<file path="config.mk">
export PLATFORM = ihp-sg13g2
export DESIGN_NAME = uart_rx
export DESIGN_NICKNAME = d
export VERILOG_FILES = /design/src/rtl/uart_rx_pkg.sv /design/src/rtl/uart_rx_sampler.sv /design/src/rtl/uart_rx.sv
export SDC_FILE = /design/constraint.sdc
export NUM_CORES = 1
export LEC_CHECK = 0
export BUFFER_PORTS_ARGS = -buffer_cell sg13g2_buf_2
export CAP_MARGIN = 20
export CORE_UTILIZATION = 35
export CTS_CLUSTER_SIZE = 4
export DETAILED_ROUTE_END_ITERATION = 8
export GPL_ROUTABILITY_DRIVEN = 0
export GPL_TIMING_DRIVEN = 0
export PLACE_DENSITY = 0.59
export SLEW_MARGIN = 20
export SYNTH_ARGS = -nofsm -noshare
export SYNTH_HDL_FRONTEND = slang
export SYNTH_SLANG_ARGS = --single-unit
</file>
<file path="constraint.sdc">
create_clock -name CLK -period 2.9 [get_ports CLK]
set_clock_uncertainty 0.15 [all_clocks]
set_input_delay 0.58 -clock CLK [delete_from_list [all_inputs] [get_ports CLK]]
set_output_delay 0.58 -clock CLK [all_outputs]
set_load 0.02 [all_outputs]
</file>
<file path="src/rtl/uart_rx_pkg.sv">
// Shared types and constants for the UART receiver: FSM states, parity
// type encodings and the legal oversampling range.
package uart_rx_pkg;

  typedef enum logic [2:0] {
    IDLE,
    START,
    DATA,
    PARITY,
    STOP
  } rx_state_e;

  localparam logic PAR_EVEN = 1'b0;
  localparam logic PAR_ODD  = 1'b1;

  localparam int PRESCALE_MIN = 8;
  localparam int PRESCALE_MAX = 32;

endpackage

</file>
<file path="src/rtl/uart_rx_sampler.sv">
// Per-bit oversampling counter and sample-point decision for uart_rx.
// Build option: UART_RX_MAJORITY_VOTE_EN selects a 3-sample majority vote.
module uart_rx_sampler #(
  parameter int PRESCALE_WIDTH = 6
) (
  input  logic                      clk,
  input  logic                      rst,
  input  logic                      rx_s,
  input  logic                      cnt_en,
  input  logic [PRESCALE_WIDTH-1:0] prescale,
  output logic                      bit_val,
  output logic                      sample_done,
  output logic                      bit_end
);

  localparam logic [PRESCALE_WIDTH-1:0] ONE = PRESCALE_WIDTH'(1);

  logic [PRESCALE_WIDTH-1:0] edge_cnt_q, edge_cnt_d;
  logic [PRESCALE_WIDTH-1:0] half;

  assign half    = prescale >> 1;
  assign bit_end = (edge_cnt_q == (prescale - ONE));

  always_comb begin
    edge_cnt_d = '0;
    if (cnt_en && !bit_end) begin
      edge_cnt_d = edge_cnt_q + ONE;
    end
  end

`ifdef UART_RX_MAJORITY_VOTE_EN
  logic vote_a_q, vote_a_d;
  logic vote_b_q, vote_b_d;

  always_comb begin
    vote_a_d = vote_a_q;
    vote_b_d = vote_b_q;
    if (edge_cnt_q == (half - ONE)) vote_a_d = rx_s;
    if (edge_cnt_q == half)         vote_b_d = rx_s;
  end

  // Third sample is the live line, so the decision lands one count late.
  assign sample_done = (edge_cnt_q == (half + ONE));
  assign bit_val     = (vote_a_q & vote_b_q) | (vote_a_q & rx_s) | (vote_b_q & rx_s);

  always_ff @(posedge clk or posedge rst) begin
    if (rst) begin
      vote_a_q <= 1'b1;
      vote_b_q <= 1'b1;
    end else begin
      vote_a_q <= vote_a_d;
      vote_b_q <= vote_b_d;
    end
  end
`else
  assign sample_done = (edge_cnt_q == half);
  assign bit_val     = rx_s;
`endif

  always_ff @(posedge clk or posedge rst) begin
    if (rst) begin
      edge_cnt_q <= '0;
    end else begin
      edge_cnt_q <= edge_cnt_d;
    end
  end

endmodule

</file>
<file path="src/rtl/uart_rx.sv">
// UART receiver: synchronizes RX_IN, frames start/data/parity/stop bits and
// strobes the received word. Build option: UART_RX_MAJORITY_VOTE_EN.
module uart_rx
  import uart_rx_pkg::*;
#(
  parameter int DATA_WIDTH     = 8,
  parameter int PRESCALE_WIDTH = 6
) (
  input  logic                      CLK,
  input  logic                      RST,
  input  logic                      RX_IN,
  input  logic [PRESCALE_WIDTH-1:0] Prescale,
  input  logic                      PAR_EN,
  input  logic                      PAR_TYP,
  output logic [DATA_WIDTH-1:0]     P_DATA,
  output logic                      Data_Valid,
  output logic                      Parity_Error,
  output logic                      Stop_Error
);

  localparam int CW = (DATA_WIDTH > 1) ? $clog2(DATA_WIDTH) : 1;
  localparam logic [CW-1:0] LAST_BIT = CW'(DATA_WIDTH - 1);

  rx_state_e                 state_q, state_d;
  logic                      rx_meta_q, rx_s_q;
  logic [CW-1:0]             bit_cnt_q, bit_cnt_d;
  logic [DATA_WIDTH-1:0]     shift_q, shift_d;
  logic [DATA_WIDTH-1:0]     p_data_q, p_data_d;
  logic [PRESCALE_WIDTH-1:0] prescale_q, prescale_d;
  logic                      par_en_q, par_en_d;
  logic                      par_typ_q, par_typ_d;
  logic                      par_err_q, par_err_d;
  logic                      stop_err_q, stop_err_d;
  logic                      data_valid_q, data_valid_d;
  logic                      parity_error_q, parity_error_d;
  logic                      stop_error_q, stop_error_d;

  logic                      cnt_en;
  logic                      bit_val, sample_done, bit_end;
  logic [PRESCALE_WIDTH-1:0] prescale_cur;

  // While idle the live Prescale drives the counter; it is frozen once a frame starts.
  assign prescale_cur = (state_q == IDLE) ? Prescale : prescale_q;

  uart_rx_sampler #(
    .PRESCALE_WIDTH(PRESCALE_WIDTH)
  ) u_sampler (
    .clk        (CLK),
    .rst        (RST),
    .rx_s       (rx_s_q),
    .cnt_en     (cnt_en),
    .prescale   (prescale_cur),
    .bit_val    (bit_val),
    .sample_done(sample_done),
    .bit_end    (bit_end)
  );

  always_comb begin
    state_d        = state_q;
    bit_cnt_d      = bit_cnt_q;
    shift_d        = shift_q;
    p_data_d       = p_data_q;
    prescale_d     = prescale_q;
    par_en_d       = par_en_q;
    par_typ_d      = par_typ_q;
    par_err_d      = par_err_q;
    stop_err_d     = stop_err_q;
    data_valid_d   = 1'b0;
    parity_error_d = 1'b0;
    stop_error_d   = 1'b0;
    cnt_en         = 1'b1;

    case (state_q)
      IDLE: begin
        cnt_en = !rx_s_q;
        if (!rx_s_q) begin
          state_d    = START;
          prescale_d = Prescale;
          par_en_d   = PAR_EN;
          par_typ_d  = PAR_TYP;
          par_err_d  = 1'b0;
          stop_err_d = 1'b0;
        end
      end
      START: begin
        if (sample_done && bit_val) begin
          state_d = IDLE;
          cnt_en  = 1'b0;
        end else if (bit_end) begin
          state_d   = DATA;
          bit_cnt_d = '0;
        end
      end
      DATA: begin
        if (sample_done) shift_d[bit_cnt_q] = bit_val;
        if (bit_end) begin
          if (bit_cnt_q == LAST_BIT) begin
            bit_cnt_d = '0;
            state_d   = par_en_q ? PARITY : STOP;
          end else begin
            bit_cnt_d = bit_cnt_q + CW'(1);
          end
        end
      end
      PARITY: begin
        if (sample_done) par_err_d = (bit_val != ((^shift_q) ^ (par_typ_q == PAR_ODD)));
        if (bit_end) state_d = STOP;
      end
      STOP: begin
        if (sample_done) stop_err_d = !bit_val;
        if (bit_end) begin
          state_d        = IDLE;
          data_valid_d   = !par_err_q && !stop_err_q;
          parity_error_d = par_err_q;
          stop_error_d   = stop_err_q;
          if (!par_err_q && !stop_err_q) p_data_d = shift_q;
        end
      end
      default: state_d = IDLE;
    endcase
  end

  always_ff @(posedge CLK or posedge RST) begin
    if (RST) begin
      state_q        <= IDLE;
      rx_meta_q      <= 1'b1;
      rx_s_q         <= 1'b1;
      bit_cnt_q      <= '0;
      shift_q        <= '0;
      p_data_q       <= '0;
      prescale_q     <= '0;
      par_en_q       <= 1'b0;
      par_typ_q      <= PAR_EVEN;
      par_err_q      <= 1'b0;
      stop_err_q     <= 1'b0;
      data_valid_q   <= 1'b0;
      parity_error_q <= 1'b0;
      stop_error_q   <= 1'b0;
    end else begin
      state_q        <= state_d;
      rx_meta_q      <= RX_IN;
      rx_s_q         <= rx_meta_q;
      bit_cnt_q      <= bit_cnt_d;
      shift_q        <= shift_d;
      p_data_q       <= p_data_d;
      prescale_q     <= prescale_d;
      par_en_q       <= par_en_d;
      par_typ_q      <= par_typ_d;
      par_err_q      <= par_err_d;
      stop_err_q     <= stop_err_d;
      data_valid_q   <= data_valid_d;
      parity_error_q <= parity_error_d;
      stop_error_q   <= stop_error_d;
    end
  end

  assign P_DATA       = p_data_q;
  assign Data_Valid   = data_valid_q;
  assign Parity_Error = parity_error_q;
  assign Stop_Error   = stop_error_q;

endmodule

</file>
==> Word-level counts from Yosys, hierarchy flattened <==
Index checks and enable logic that the tools add are counted.
{ "classes": {"mux": 31, "addsub": 3, "n_eq_ne": 18, "n_bitwise": 2, "n_lt_le_gt_ge": 2, "reduce_logical": 20} }
{ "ops": {"columns": ["op", "count"], "rows": [
  ["3-bit two-way mux", 11],
  ["3-bit case mux with 5 select lines", 1],
  ["6-bit two-way mux", 2],
  ["1-bit two-way mux", 11],
  ["2-bit inequality test, second input constant", 5],
  ["3-bit AND reduction", 3],
  ["8-bit bitwise mux", 1],
  ["2-bit by 1-bit inequality test with 1-bit output, second input constant", 4],
  ["8-bit parity", 1],
  ["6-bit by 1-bit adder with 6-bit output, second input constant", 1],
  ["3-bit by 2-bit == test with 1-bit output, second input constant", 2],
  ["3-bit == test, second input constant", 2],
  ["6-bit by 5-bit == test with 1-bit output", 1],
  ["6-bit == test", 1],
  ["1-bit case mux with 2 select lines", 3],
  ["3-bit case mux with 2 select lines", 1],
  ["6-bit AND reduction", 1],
  ["2-bit nonzero test", 3],
  ["6-bit by 1-bit subtractor with 6-bit output, second input constant", 1],
  ["1-bit logical AND", 4],
  ["1-bit zero test", 4],
  ["3-bit by 4-bit < comparator with 1-bit output, second input constant", 1],
  ["2-bit AND reduction", 2],
  ["4-bit AND reduction", 1],
  ["9 further kinds", 9]
]} }
{ "totals": {"inputBits": 11, "regBits": 43, "wordCells": 91, "output_inout_bits": 11} }

==> Depth between registers and ports, before layout <==
Gate-level depths: netlist of the first run.
{ "logic_depth": {"ltp_word": 8, "mapped_depth": 11} }

==> Hierarchy <==
Synthesis of the first run repeated with hierarchy kept, for this count alone.
{ "unflattened": {"cells_unflattened": 231, "area_unflattened_um2": 4294.6} }
{ "modules_own_cells": {"columns": ["module", "seq_area_each_um2", "instances", "area_each_um2", "cells_each"], "rows": [
  ["uart_rx", 1812.6, 1, 3313.1, 163],
  ["uart_rx_sampler", 293.9, 1, 981.6, 68]
]} }

==> Least setup slack after synthesis of the first run <==
Ideal clock, no wire load.
{ "synth_path": {"path_type": "input port to flip-flop", "start": "input port Prescale[1]", "end": "register p_data_q[0], in the netlist P_DATA[0]", "setup_time_ps": 122, "stages": 8, "n_path_buf": 1, "t_arrival_ps": 2032, "required_ps": 2628, "slack_ps": 596, "path_cell_list": "buf_2 or4_1 xnor2_1 nand2_1 a221oi_1 nor2_2 nor4_2 mux2_1"} }
{ "synth_via": {"elab_chain_len": 4} }
{ "synth_lines": {"columns": ["element", "line_no", "text"], "rows": [
  ["from (decl)", "uart_rx.sv:12", "input logic [PRESCALE_WIDTH-1:0] Prescale,"],
  ["6-bit two-way mux", "uart_rx.sv:43", "assign prescale_cur = (state_q == IDLE) ? Prescale : prescale_q;"],
  ["6-bit by 1-bit subtractor with 6-bit output", "uart_rx_sampler.sv:22", "assign bit_end = (edge_cnt_q == (prescale - ONE));"],
  ["6-bit == test", "uart_rx_sampler.sv:22", null],
  ["3-bit AND reduction (no source line)", null, null],
  ["to (signal assigned)", "uart_rx.sv:145", "p_data_q <= p_data_d;"],
  ["to (decl)", "uart_rx.sv:28", "logic [DATA_WIDTH-1:0] p_data_q, p_data_d;"]
]} }
Every way passes these cells.
A chain may end at the register's enable or synchronous reset.

==> Final worst setup path of the first run <==
{ "layout_path": {"start": "register state_q[0]", "end": "register p_data_q[6], in the netlist P_DATA[6]"} }
{ "layout_via": {"elab_chain_len": 5, "elab_cells_between_ends": 6} }
{ "layout_lines": {"columns": ["element", "line_no", "text"], "rows": [
  ["from (decl)", "uart_rx.sv:24", "rx_state_e state_q, state_d;"],
  ["from (signal assigned)", "uart_rx.sv:140", "state_q <= state_d;"],
  ["3-bit zero test", "uart_rx.sv:43", null],
  ["6-bit two-way mux", "uart_rx.sv:43", null],
  ["6-bit by 1-bit subtractor with 6-bit output", "uart_rx_sampler.sv:22", null],
  ["6-bit == test", "uart_rx_sampler.sv:22", null],
  ["3-bit AND reduction (no source line) (*)", null, null]
]} }
Mark *: on every way between the ends. The rest lies on a longest branch, timed or not.

==> metrics.txt, run 1 <==
# TYPE chip_impl_metric gauge
chip_impl_metric{name="drtIter0Drc",unit=""} 107
chip_impl_metric{name="synth_warnings",unit=""} 1
chip_impl_metric{name="synth.net_count",unit=""} 278
chip_impl_info{name="top_area_cells_in_the_synthesized_netlist",value="sg13g2_dfrbpq_1, sg13g2_mux2_1, sg13g2_xnor2_1"} 1
chip_impl_metric{name="hold_depth",unit=""} 0
chip_impl_metric{name="area.growth.synth_to_final",unit="%"} 10.2
chip_impl_metric{name="cp_slowest_stage_delay",unit="ns"} 0.47
chip_impl_metric{name="pre_cts_slack",unit="ns"} 0.0491
chip_impl_info{name="cpMostUsedCell",value="sg13g2_buf_1"} 1
chip_impl_metric{name="yosys.area_share.xor_xnor",unit="%"} 7.89
chip_impl_metric{name="floorplan.io_pins",unit=""} 22
chip_impl_info{name="r2r_end",value="P_DATA[6]$_DFFE_PP0P_"} 1
chip_impl_metric{name="seq_total_area_yosys",unit="%"} 45.8
chip_impl_metric{name="instance_count_of_the_mapped_netlist",unit=""} 267
chip_impl_metric{name="power.ir.vdd_worst",unit="uV"} 3760
chip_impl_metric{name="hold_slack",unit="ns"} 0.0594
chip_impl_metric{name="fanout_violations",unit=""} 0
chip_impl_metric{name="fin_crit_sh",unit="%"} 90.5
chip_impl_metric{name="ys_ff_latch",unit=""} 43
chip_impl_info{name="cts_tree",value="done"} 1
chip_impl_metric{name="complex_gate_fraction_of_the_synthesized_area",unit="%"} 5.88
chip_impl_metric{name="slew_at_the_pin_closest_to_its_max_slew_limit",unit="ns"} 0.513
chip_impl_metric{name="numCtsBuffers",unit=""} 9
chip_impl_info{name="critical_path_class",value="register to register"} 1
chip_impl_metric{name="die_x",unit="um"} 150
chip_impl_info{name="crit_chain",value="buf_8 > buf_1 > or3_1 > buf_4 > buf_2 > buf_1 > a21oi_1 > a221oi_1 > nor2_2 > buf_1 > nor4_2 > mux2_1"} 1
chip_impl_metric{name="dp.final_hpwl",unit="um"} 6050
chip_impl_metric{name="postCtsResizedCells",unit=""} 0
chip_impl_metric{name="wl_metal2",unit="um"} 4100
chip_impl_info{name="ys_dominant_reg_cell",value="sg13g2_dfrbpq_1"} 1
chip_impl_metric{name="cp.buffers_inverters",unit=""} 6
chip_impl_info{name="post-synth-top-count-cell",value="sg13g2_dfrbpq_1"} 1
chip_impl_metric{name="detailed_route_wire_length_per_cell",unit="um"} 25.5
chip_impl_info{name="crit_slowest_cell",value="sg13g2_nor4_2"} 1
chip_impl_metric{name="netlist_area",unit="um2"} 4600
chip_impl_info{name="cts_root_buf",value="sg13g2_buf_4"} 1
chip_impl_metric{name="reg2regPathDepth",unit=""} 12
chip_impl_info{name="synthTopCellsByCount",value="sg13g2_dfrbpq_1, sg13g2_mux2_1, sg13g2_nand2_1"} 1
chip_impl_info{name="synth_comb_area_leader",value="simple AND/OR/NAND/NOR gates"} 1
chip_impl_metric{name="clock_tree.htree_level_count",unit=""} 3
chip_impl_metric{name="critPathArrivalTime",unit="ns"} 2.59
chip_impl_metric{name="postRouteWirelength",unit="um"} 8140
chip_impl_metric{name="grt_pass1_vias",unit=""} 2129
chip_impl_info{name="timing.critical_path.max_delay_family",value="buffers and inverters"} 1
chip_impl_metric{name="design.final.nets",unit=""} 327
chip_impl_info{name="grt_setup_unrepaired",value="false"} 1
chip_impl_metric{name="pwr_density",unit="nW/um2"} 421
chip_impl_metric{name="floorplan.die_area",unit="um2"} 22400
chip_impl_metric{name="initial_core_util",unit="%"} 36.7
chip_impl_info{name="synth.largest_area_cell",value="sg13g2_dfrbpq_1"} 1
chip_impl_info{name="crit-reg2reg-launch",value="state_q[0]$_DFFE_PP0P_"} 1
chip_impl_metric{name="metal4_wl_post_dr",unit="um"} 154
chip_impl_metric{name="maxSlewHeadroom",unit="%"} 79.5
chip_impl_metric{name="synth.avg_cell_area",unit="um2"} 17.2
chip_impl_metric{name="cts_sinks",unit=""} 43
chip_impl_metric{name="yosysTopAreaCellShare",unit="%"} 45.8
chip_impl_metric{name="setup_viol_count_final",unit=""} 0
chip_impl_metric{name="postCtsSetupRepairBufs",unit=""} 0
chip_impl_metric{name="num-fill-cells",unit=""} 782
chip_impl_metric{name="period_needed",unit="ns"} 2.63
chip_impl_metric{name="ff2ff_setup_slack",unit="ns"} 0.27
chip_impl_metric{name="drive_gt1_share",unit="%"} 11.9
chip_impl_metric{name="diodes",unit=""} 0
chip_impl_metric{name="grt_first_pass_wirelength",unit="um"} 13400
chip_impl_metric{name="clock.fmax",unit="GHz"} 0.381
chip_impl_metric{name="wl_metal3",unit="um"} 3890
chip_impl_metric{name="port-buffer-count",unit=""} 20
chip_impl_metric{name="stdcell_count",unit=""} 319
chip_impl_info{name="hp-start",value="rx_meta_q$_DFF_PP1_"} 1
chip_impl_metric{name="place.detailed.instances",unit=""} 305
chip_impl_metric{name="tap_cells",unit=""} 0
chip_impl_metric{name="die_height",unit="um"} 150
chip_impl_metric{name="multi_input_combinational_cell_area",unit="um2"} 2310
chip_impl_metric{name="ff_latch_area",unit="um2"} 2110
chip_impl_metric{name="grt_max_degree",unit=""} 9
chip_impl_metric{name="dr_total_vias",unit=""} 1985
chip_impl_metric{name="clk_pin_slew_worst_paths",unit="ns"} 0.05
chip_impl_metric{name="setup_tns",unit="ns"} 0
chip_impl_metric{name="ctsLongestPathBuffers",unit=""} 2
chip_impl_info{name="run_status",value="complete, no violations"} 1
chip_impl_metric{name="hold_buffers",unit=""} 0
chip_impl_info{name="hold_critical_path_endpoint",value="rx_s_q$_DFF_PP1_"} 1
chip_impl_metric{name="antenna_found_initial",unit=""} 0
chip_impl_metric{name="power",unit="mW"} 2.13
chip_impl_metric{name="combined_global_route_utilization_of_all_metal_layers",unit="%"} 5.38
chip_impl_metric{name="final_hold_viol_count",unit=""} 0
chip_impl_metric{name="synthDistinctLibCells",unit=""} 32
chip_impl_metric{name="placement_rows",unit=""} 29
chip_impl_info{name="timing.hold.worst.class",value="register to register"} 1
chip_impl_metric{name="drcViolationCount",unit=""} 0
chip_impl_metric{name="drt_pass1_iterations",unit=""} 4
chip_impl_metric{name="worst_skew_pair_latency",unit="ns"} 0.23
chip_impl_metric{name="finalMaxSlewViolations",unit=""} 0
chip_impl_metric{name="synth.area.mux_share",unit="%"} 12.6
chip_impl_metric{name="timing.critical_path.fanout_max",unit=""} 8
chip_impl_metric{name="drv.max_cap_violation_count",unit=""} 0
chip_impl_metric{name="power.static_leakage",unit="nW"} 487
chip_impl_metric{name="synth_simple_gate_area_share",unit="%"} 23.8
chip_impl_metric{name="finalWorstSetupSlack",unit="ns"} 0.275
chip_impl_metric{name="core_area",unit="um2"} 12500
chip_impl_metric{name="final_antenna_net_count",unit=""} 0
chip_impl_info{name="endpoint_type_of_the_worst_setup_path",value="register"} 1
chip_impl_metric{name="detail_route.vias_per_cell",unit=""} 6.22
chip_impl_metric{name="worst_ep_required_time",unit="ns"} 2.86
chip_impl_metric{name="grt_overflow_total",unit=""} 0
chip_impl_info{name="startpoint_type",value="register"} 1
==> worst max-delay path by stage <==
stage / from / to / slack [ns] / cells past startpoint
global route: state_q[0]$_DFFE_PP0P_ / P_DATA[6]$_DFFE_PP0P_ / 0.04 / 12
CTS: state_q[0]$_DFFE_PP0P_ / P_DATA[6]$_DFFE_PP0P_ / 0.25 / 12
finish: state_q[0]$_DFFE_PP0P_ / P_DATA[6]$_DFFE_PP0P_ / 0.27 / 12
detailed placement: Prescale[1] / P_DATA[0]$_DFFE_PP0P_ / 0.05 / 10
global placement: Prescale[1] / P_DATA[7]$_DFFE_PP0P_ / 0.27 / 8
floorplan: Prescale[1] / P_DATA[0]$_DFFE_PP0P_ / 0.60 / 8
==> routing by layer <==
metal | track usage (%) | share of wire, % | vias to the layer above
Metal1 | - | - | 1059
Metal2 | 13.0 | 50 | 894
Metal3 | 8.90 | 48 | 32
Metal4 | 0.0411 | 1.9 | 0
Metal5 | 0 | 0 | -
==> through the flow <==
stage,utilization (%),area [um2]
3_5_place_dp,39.2,4910
3_3_place_gp,38.2,4780
6_report,40.5,5070
4_1_cts,40.5,5070
5_1_grt,40.5,5070
2_1_floorplan,-,4600
==> cells by family (layout without fill, tap and decap cells) <==
family / after synthesis / count (layout)
xor gates and xnor gates: 25 / 25
buffers and inverters: 24 / 76
and+or+nand+nor: 117 / 117
muxes: 32 / 32
DFF: 43 / 43
AOI/OAI and AO/OA: 26 / 26
==> sequential cells by signal (all words and copies together) (netlist names) <==
signal and count:
par_typ_q 1, rx_s_q 1, prescale_q 6, Parity_Error 1, u_sampler.edge_cnt_q 6, P_DATA 8
par_err_q 1, state_q 3, par_en_q 1, shift_q 8, stop_err_q 1, bit_cnt_q 3
Data_Valid 1, Stop_Error 1, rx_meta_q 1
==> report_power, final <==
| part | total [mW] | internal [mW] | switching (mW) |
|---|---|---|---|
| Combinational | 0.787 | 0.377 | 0.410 |
| Sequential | 1.08 | 0.989 | 0.0881 |
| Clock | 0.266 | 0.119 | 0.146 |
| Total | 2.13 | 1.49 | 0.644 |
==> area by class of cell <==
class | instances | share of cell area, %
multi-input combinational | 200 | 45.6
buffer | 11 | 2.18
inverter | 13 | 1.40
clock inverter | 5 | 0.537
timing repair buffer | 38 | 6.16
sequential | 43 | 41.6
clock buffer | 9 | 2.58
==> worst reg2reg max path, stage delays in order, from the launching register on <==
cell and delay (ns):
sg13g2_dfrbpq_1 0.20, sg13g2_buf_8 0.07, sg13g2_buf_1 0.15, sg13g2_or3_1 0.13, sg13g2_buf_4 0.11, sg13g2_buf_2 0.09, sg13g2_buf_1 0.18, sg13g2_a21oi_1 0.08
sg13g2_a221oi_1 0.32, sg13g2_nor2_2 0.13, sg13g2_buf_1 0.17, sg13g2_nor4_2 0.47, sg13g2_mux2_1 0.26
==> layout by cell type (no fill, tap or decap), types with 14 or more instances in the layout <==
| master | Yosys | final |
|---|---|---|
| sg13g2_dfrbpq_1 | 43 | 43 |
| sg13g2_mux2_1 | 32 | 32 |
| sg13g2_buf_2 | 4 | 24 |
| sg13g2_buf_1 | 5 | 23 |
| sg13g2_nand2_1 | 21 | 21 |
| sg13g2_nor2_1 | 20 | 20 |
| sg13g2_xnor2_1 | 19 | 19 |
| sg13g2_inv_1 | 13 | 18 |
| sg13g2_nand3_1 | 14 | 14 |
No activity file was read; power rests on OpenSTA's default activity.
==> run 2: changes to the inputs <==
Settings changed: CTS_BUF_LIST set to sg13g2_buf_8 sg13g2_buf_16.
==> run 2 against run 1 <==
  * Combinational power barely moved
  * Clock power rose by 49%
  * Routed wire length rose by 0.21%
  * Worst setup slack got worse by 0.033 ns
  * First-iteration DRC count fell by 3.7%
  * Sequential share of layout area fell by 0.66 points
  * Power rose by 6.3%
  * Largest power group unchanged
  * Highest routed layer unchanged
==> metrics.txt, run 2 (synthesized netlist as in run 1, its figures left out) <==
# TYPE chip_impl_metric gauge
chip_impl_metric{name="floorplan.io_pins",unit=""} 22
chip_impl_info{name="worst_setup_path_endpoint",value="P_DATA[6]$_DFFE_PP0P_"} 1
chip_impl_metric{name="detail_route.vias_per_cell",unit=""} 6.20
chip_impl_info{name="startpoint_type",value="input port"} 1
chip_impl_metric{name="diodes",unit=""} 0
chip_impl_metric{name="dr_total_vias",unit=""} 1977
chip_impl_metric{name="final_antenna_net_count",unit=""} 0
chip_impl_metric{name="ff2ff_setup_slack",unit="ns"} 0.29
chip_impl_info{name="endpoint_type_of_the_worst_setup_path",value="register"} 1
chip_impl_metric{name="power.clock.fraction",unit="%"} 17.5
chip_impl_info{name="r2r_end",value="P_DATA[6]$_DFFE_PP0P_"} 1
chip_impl_metric{name="drive_gt1_share",unit="%"} 11.9
chip_impl_metric{name="drt_pass1_iterations",unit=""} 4
chip_impl_info{name="mostFrequentLayoutCells",value="sg13g2_dfrbpq_1, sg13g2_mux2_1, sg13g2_buf_2"} 1
chip_impl_metric{name="setup_viol_count_final",unit=""} 0
chip_impl_metric{name="combinationalPowerShare",unit="%"} 34.7
chip_impl_metric{name="die_height",unit="um"} 150
chip_impl_metric{name="initial_core_util",unit="%"} 36.7
chip_impl_metric{name="postCtsResizedCells",unit=""} 0
chip_impl_metric{name="timing.critical_path.fanout_max",unit=""} 8
chip_impl_metric{name="clock.fmax",unit="GHz"} 0.376
chip_impl_info{name="mostFrequentLayoutCell",value="sg13g2_dfrbpq_1"} 1
chip_impl_metric{name="drcViolationCount",unit=""} 0
chip_impl_metric{name="clock_tree.htree_level_count",unit=""} 3
chip_impl_metric{name="worst_ep_required_time",unit="ns"} 2.80
chip_impl_metric{name="port-buffer-count",unit=""} 20
chip_impl_metric{name="worst_skew_pair_latency",unit="ns"} 0.17
chip_impl_metric{name="numCtsBuffers",unit=""} 9
chip_impl_metric{name="tap_cells",unit=""} 0
chip_impl_metric{name="area.growth.synth_to_final",unit="%"} 12.0
chip_impl_info{name="critical_path.startpoint",value="Prescale[1]"} 1
chip_impl_metric{name="grt_max_degree",unit=""} 9
chip_impl_metric{name="dp.final_hpwl",unit="um"} 6050
chip_impl_metric{name="final_hold_viol_count",unit=""} 0
chip_impl_metric{name="reg2regPathDepth",unit=""} 12
chip_impl_metric{name="core_area",unit="um2"} 12500
chip_impl_metric{name="setup_tns",unit="ns"} 0
chip_impl_info{name="run_status",value="complete, no violations"} 1
chip_impl_metric{name="power.ir.vdd_worst",unit="uV"} 4110
chip_impl_metric{name="p_sw_share",unit="%"} 29.2
chip_impl_info{name="critical_path_class",value="input port to register"} 1
chip_impl_info{name="crit-reg2reg-launch",value="state_q[0]$_DFFE_PP0P_"} 1
chip_impl_metric{name="pwr_density",unit="nW/um2"} 440
chip_impl_info{name="cts_tree",value="done"} 1
chip_impl_metric{name="antenna_found_initial",unit=""} 0
chip_impl_metric{name="die_x",unit="um"} 150
chip_impl_info{name="timing.hold.worst.class",value="register to register"} 1
chip_impl_metric{name="floorplan.die_area",unit="um2"} 22400
chip_impl_metric{name="period_needed",unit="ns"} 2.66
chip_impl_metric{name="ctsLongestPathBuffers",unit=""} 2
chip_impl_metric{name="detailed_route_wire_length_per_cell",unit="um"} 25.6
chip_impl_metric{name="num-fill-cells",unit=""} 774
chip_impl_metric{name="grt_first_pass_wirelength",unit="um"} 13400
chip_impl_metric{name="finalMaxSlewViolations",unit=""} 0
chip_impl_metric{name="cell_internal_pwr",unit="mW"} 1.60
chip_impl_metric{name="grt_overflow_total",unit=""} 0
chip_impl_metric{name="drtIter0Drc",unit=""} 103
chip_impl_metric{name="multi_input_combinational_cell_area",unit="um2"} 2310
chip_impl_metric{name="hold_slack",unit="ns"} 0.0498
chip_impl_metric{name="clk_pin_slew_worst_paths",unit="ns"} 0.03
chip_impl_metric{name="seq_power_share",unit="%"} 47.8
chip_impl_metric{name="maxSlewHeadroom",unit="%"} 79.5
chip_impl_metric{name="critPathArrivalTime",unit="ns"} 2.56
chip_impl_metric{name="fanout_violations",unit=""} 0
chip_impl_metric{name="hold_buffers",unit=""} 0
chip_impl_metric{name="design.final.nets",unit=""} 327
chip_impl_metric{name="cts_sinks",unit=""} 43
chip_impl_metric{name="postRouteWirelength",unit="um"} 8160
chip_impl_metric{name="drv.max_cap_violation_count",unit=""} 0
chip_impl_metric{name="placement_rows",unit=""} 29
chip_impl_metric{name="grt_pass1_vias",unit=""} 2132
chip_impl_metric{name="ff_latch_area",unit="um2"} 2110
chip_impl_info{name="grt_setup_unrepaired",value="false"} 1
chip_impl_metric{name="slew_at_the_pin_closest_to_its_max_slew_limit",unit="ns"} 0.513
chip_impl_metric{name="fin_crit_sh",unit="%"} 91.6
chip_impl_metric{name="switching_power",unit="mW"} 0.660
chip_impl_metric{name="postCtsSetupRepairBufs",unit=""} 0
chip_impl_metric{name="power.static_leakage",unit="nW"} 485
chip_impl_info{name="cts_root_buf",value="sg13g2_buf_8"} 1
chip_impl_metric{name="combined_global_route_utilization_of_all_metal_layers",unit="%"} 5.36
==> run 2: per-stage QoR <==
stage | cells | setup WS, ns | instance area (um2) | power, mW | utilization [%]
final | 319 | 0.242 | 5150 | 2.26 | 41.1
after global placement | 287 | 0.270 | 4780 | 1.82 | 38.2
after floorplan | 267 | 0.596 | 4600 | 1.68 | -
after detailed placement | 305 | 0.0491 | 4910 | 1.87 | 39.2
after global routing | 319 | 0.0594 | 5150 | 2.41 | 41.1
after CTS | 319 | 0.231 | 5150 | 2.28 | 41.1
==> run 2: routing by layer <==
layer | wire [um] | vias up | part of all wire, % | global-route usage (%)
Metal4 | 97 | 0 | 1.2 | 0.0411
Metal5 | 0 | - | 0 | 0
Metal1 | - | 1061 | - | -
Metal3 | 3860 | 25 | 47 | 8.86
Metal2 | 4200 | 891 | 51 | 13.0
==> run 2: how the worst min path moves through the flow <==
stage	slack, ns	endpoint	start	cells after the start
floorplan	0.03	rx_s_q$_DFF_PP1_	rx_meta_q$_DFF_PP1_	0
global placement	0.04	rx_s_q$_DFF_PP1_	rx_meta_q$_DFF_PP1_	0
detailed placement	0.03	rx_s_q$_DFF_PP1_	rx_meta_q$_DFF_PP1_	0
CTS	0.05	rx_s_q$_DFF_PP1_	rx_meta_q$_DFF_PP1_	0
global route	0.06	rx_s_q$_DFF_PP1_	rx_meta_q$_DFF_PP1_	0
finish	0.05	rx_s_q$_DFF_PP1_	rx_meta_q$_DFF_PP1_	0
==> run 2: final cells by class <==
cell class                      instances  share of cell area, %
Buffer                                 11                   2.15
Clock buffer                            9                   4.12
Clock inverter                          5                  0.529
Inverter                               13                   1.37
Multi-Input combinational cell        200                   44.9
Sequential cell                        43                   40.9
Timing Repair Buffer                   38                   6.06
==> run 2: critical path, cell delays in order <==
cell and delay, ns:
sg13g2_buf_2 0.06, sg13g2_buf_1 0.14, sg13g2_or4_1 0.28, sg13g2_xnor2_1 0.09, sg13g2_nand2_1 0.07, sg13g2_a221oi_1 0.30
sg13g2_nor2_2 0.12, sg13g2_buf_1 0.17, sg13g2_nor4_2 0.47, sg13g2_mux2_1 0.26
==> run 2: power by group through the flow <==
| stage | logic, mW | registers, mW | clock network [mW] |
|---|---|---|---|
| CTS | 0.781 | 1.08 | 0.411 |
| detailed placement | 0.776 | 1.09 | 0 |
| global route | 0.878 | 1.10 | 0.432 |
| global placement | 0.730 | 1.09 | 0 |
| finish | 0.787 | 1.08 | 0.396 |
| floorplan | 0.612 | 1.07 | 0 |
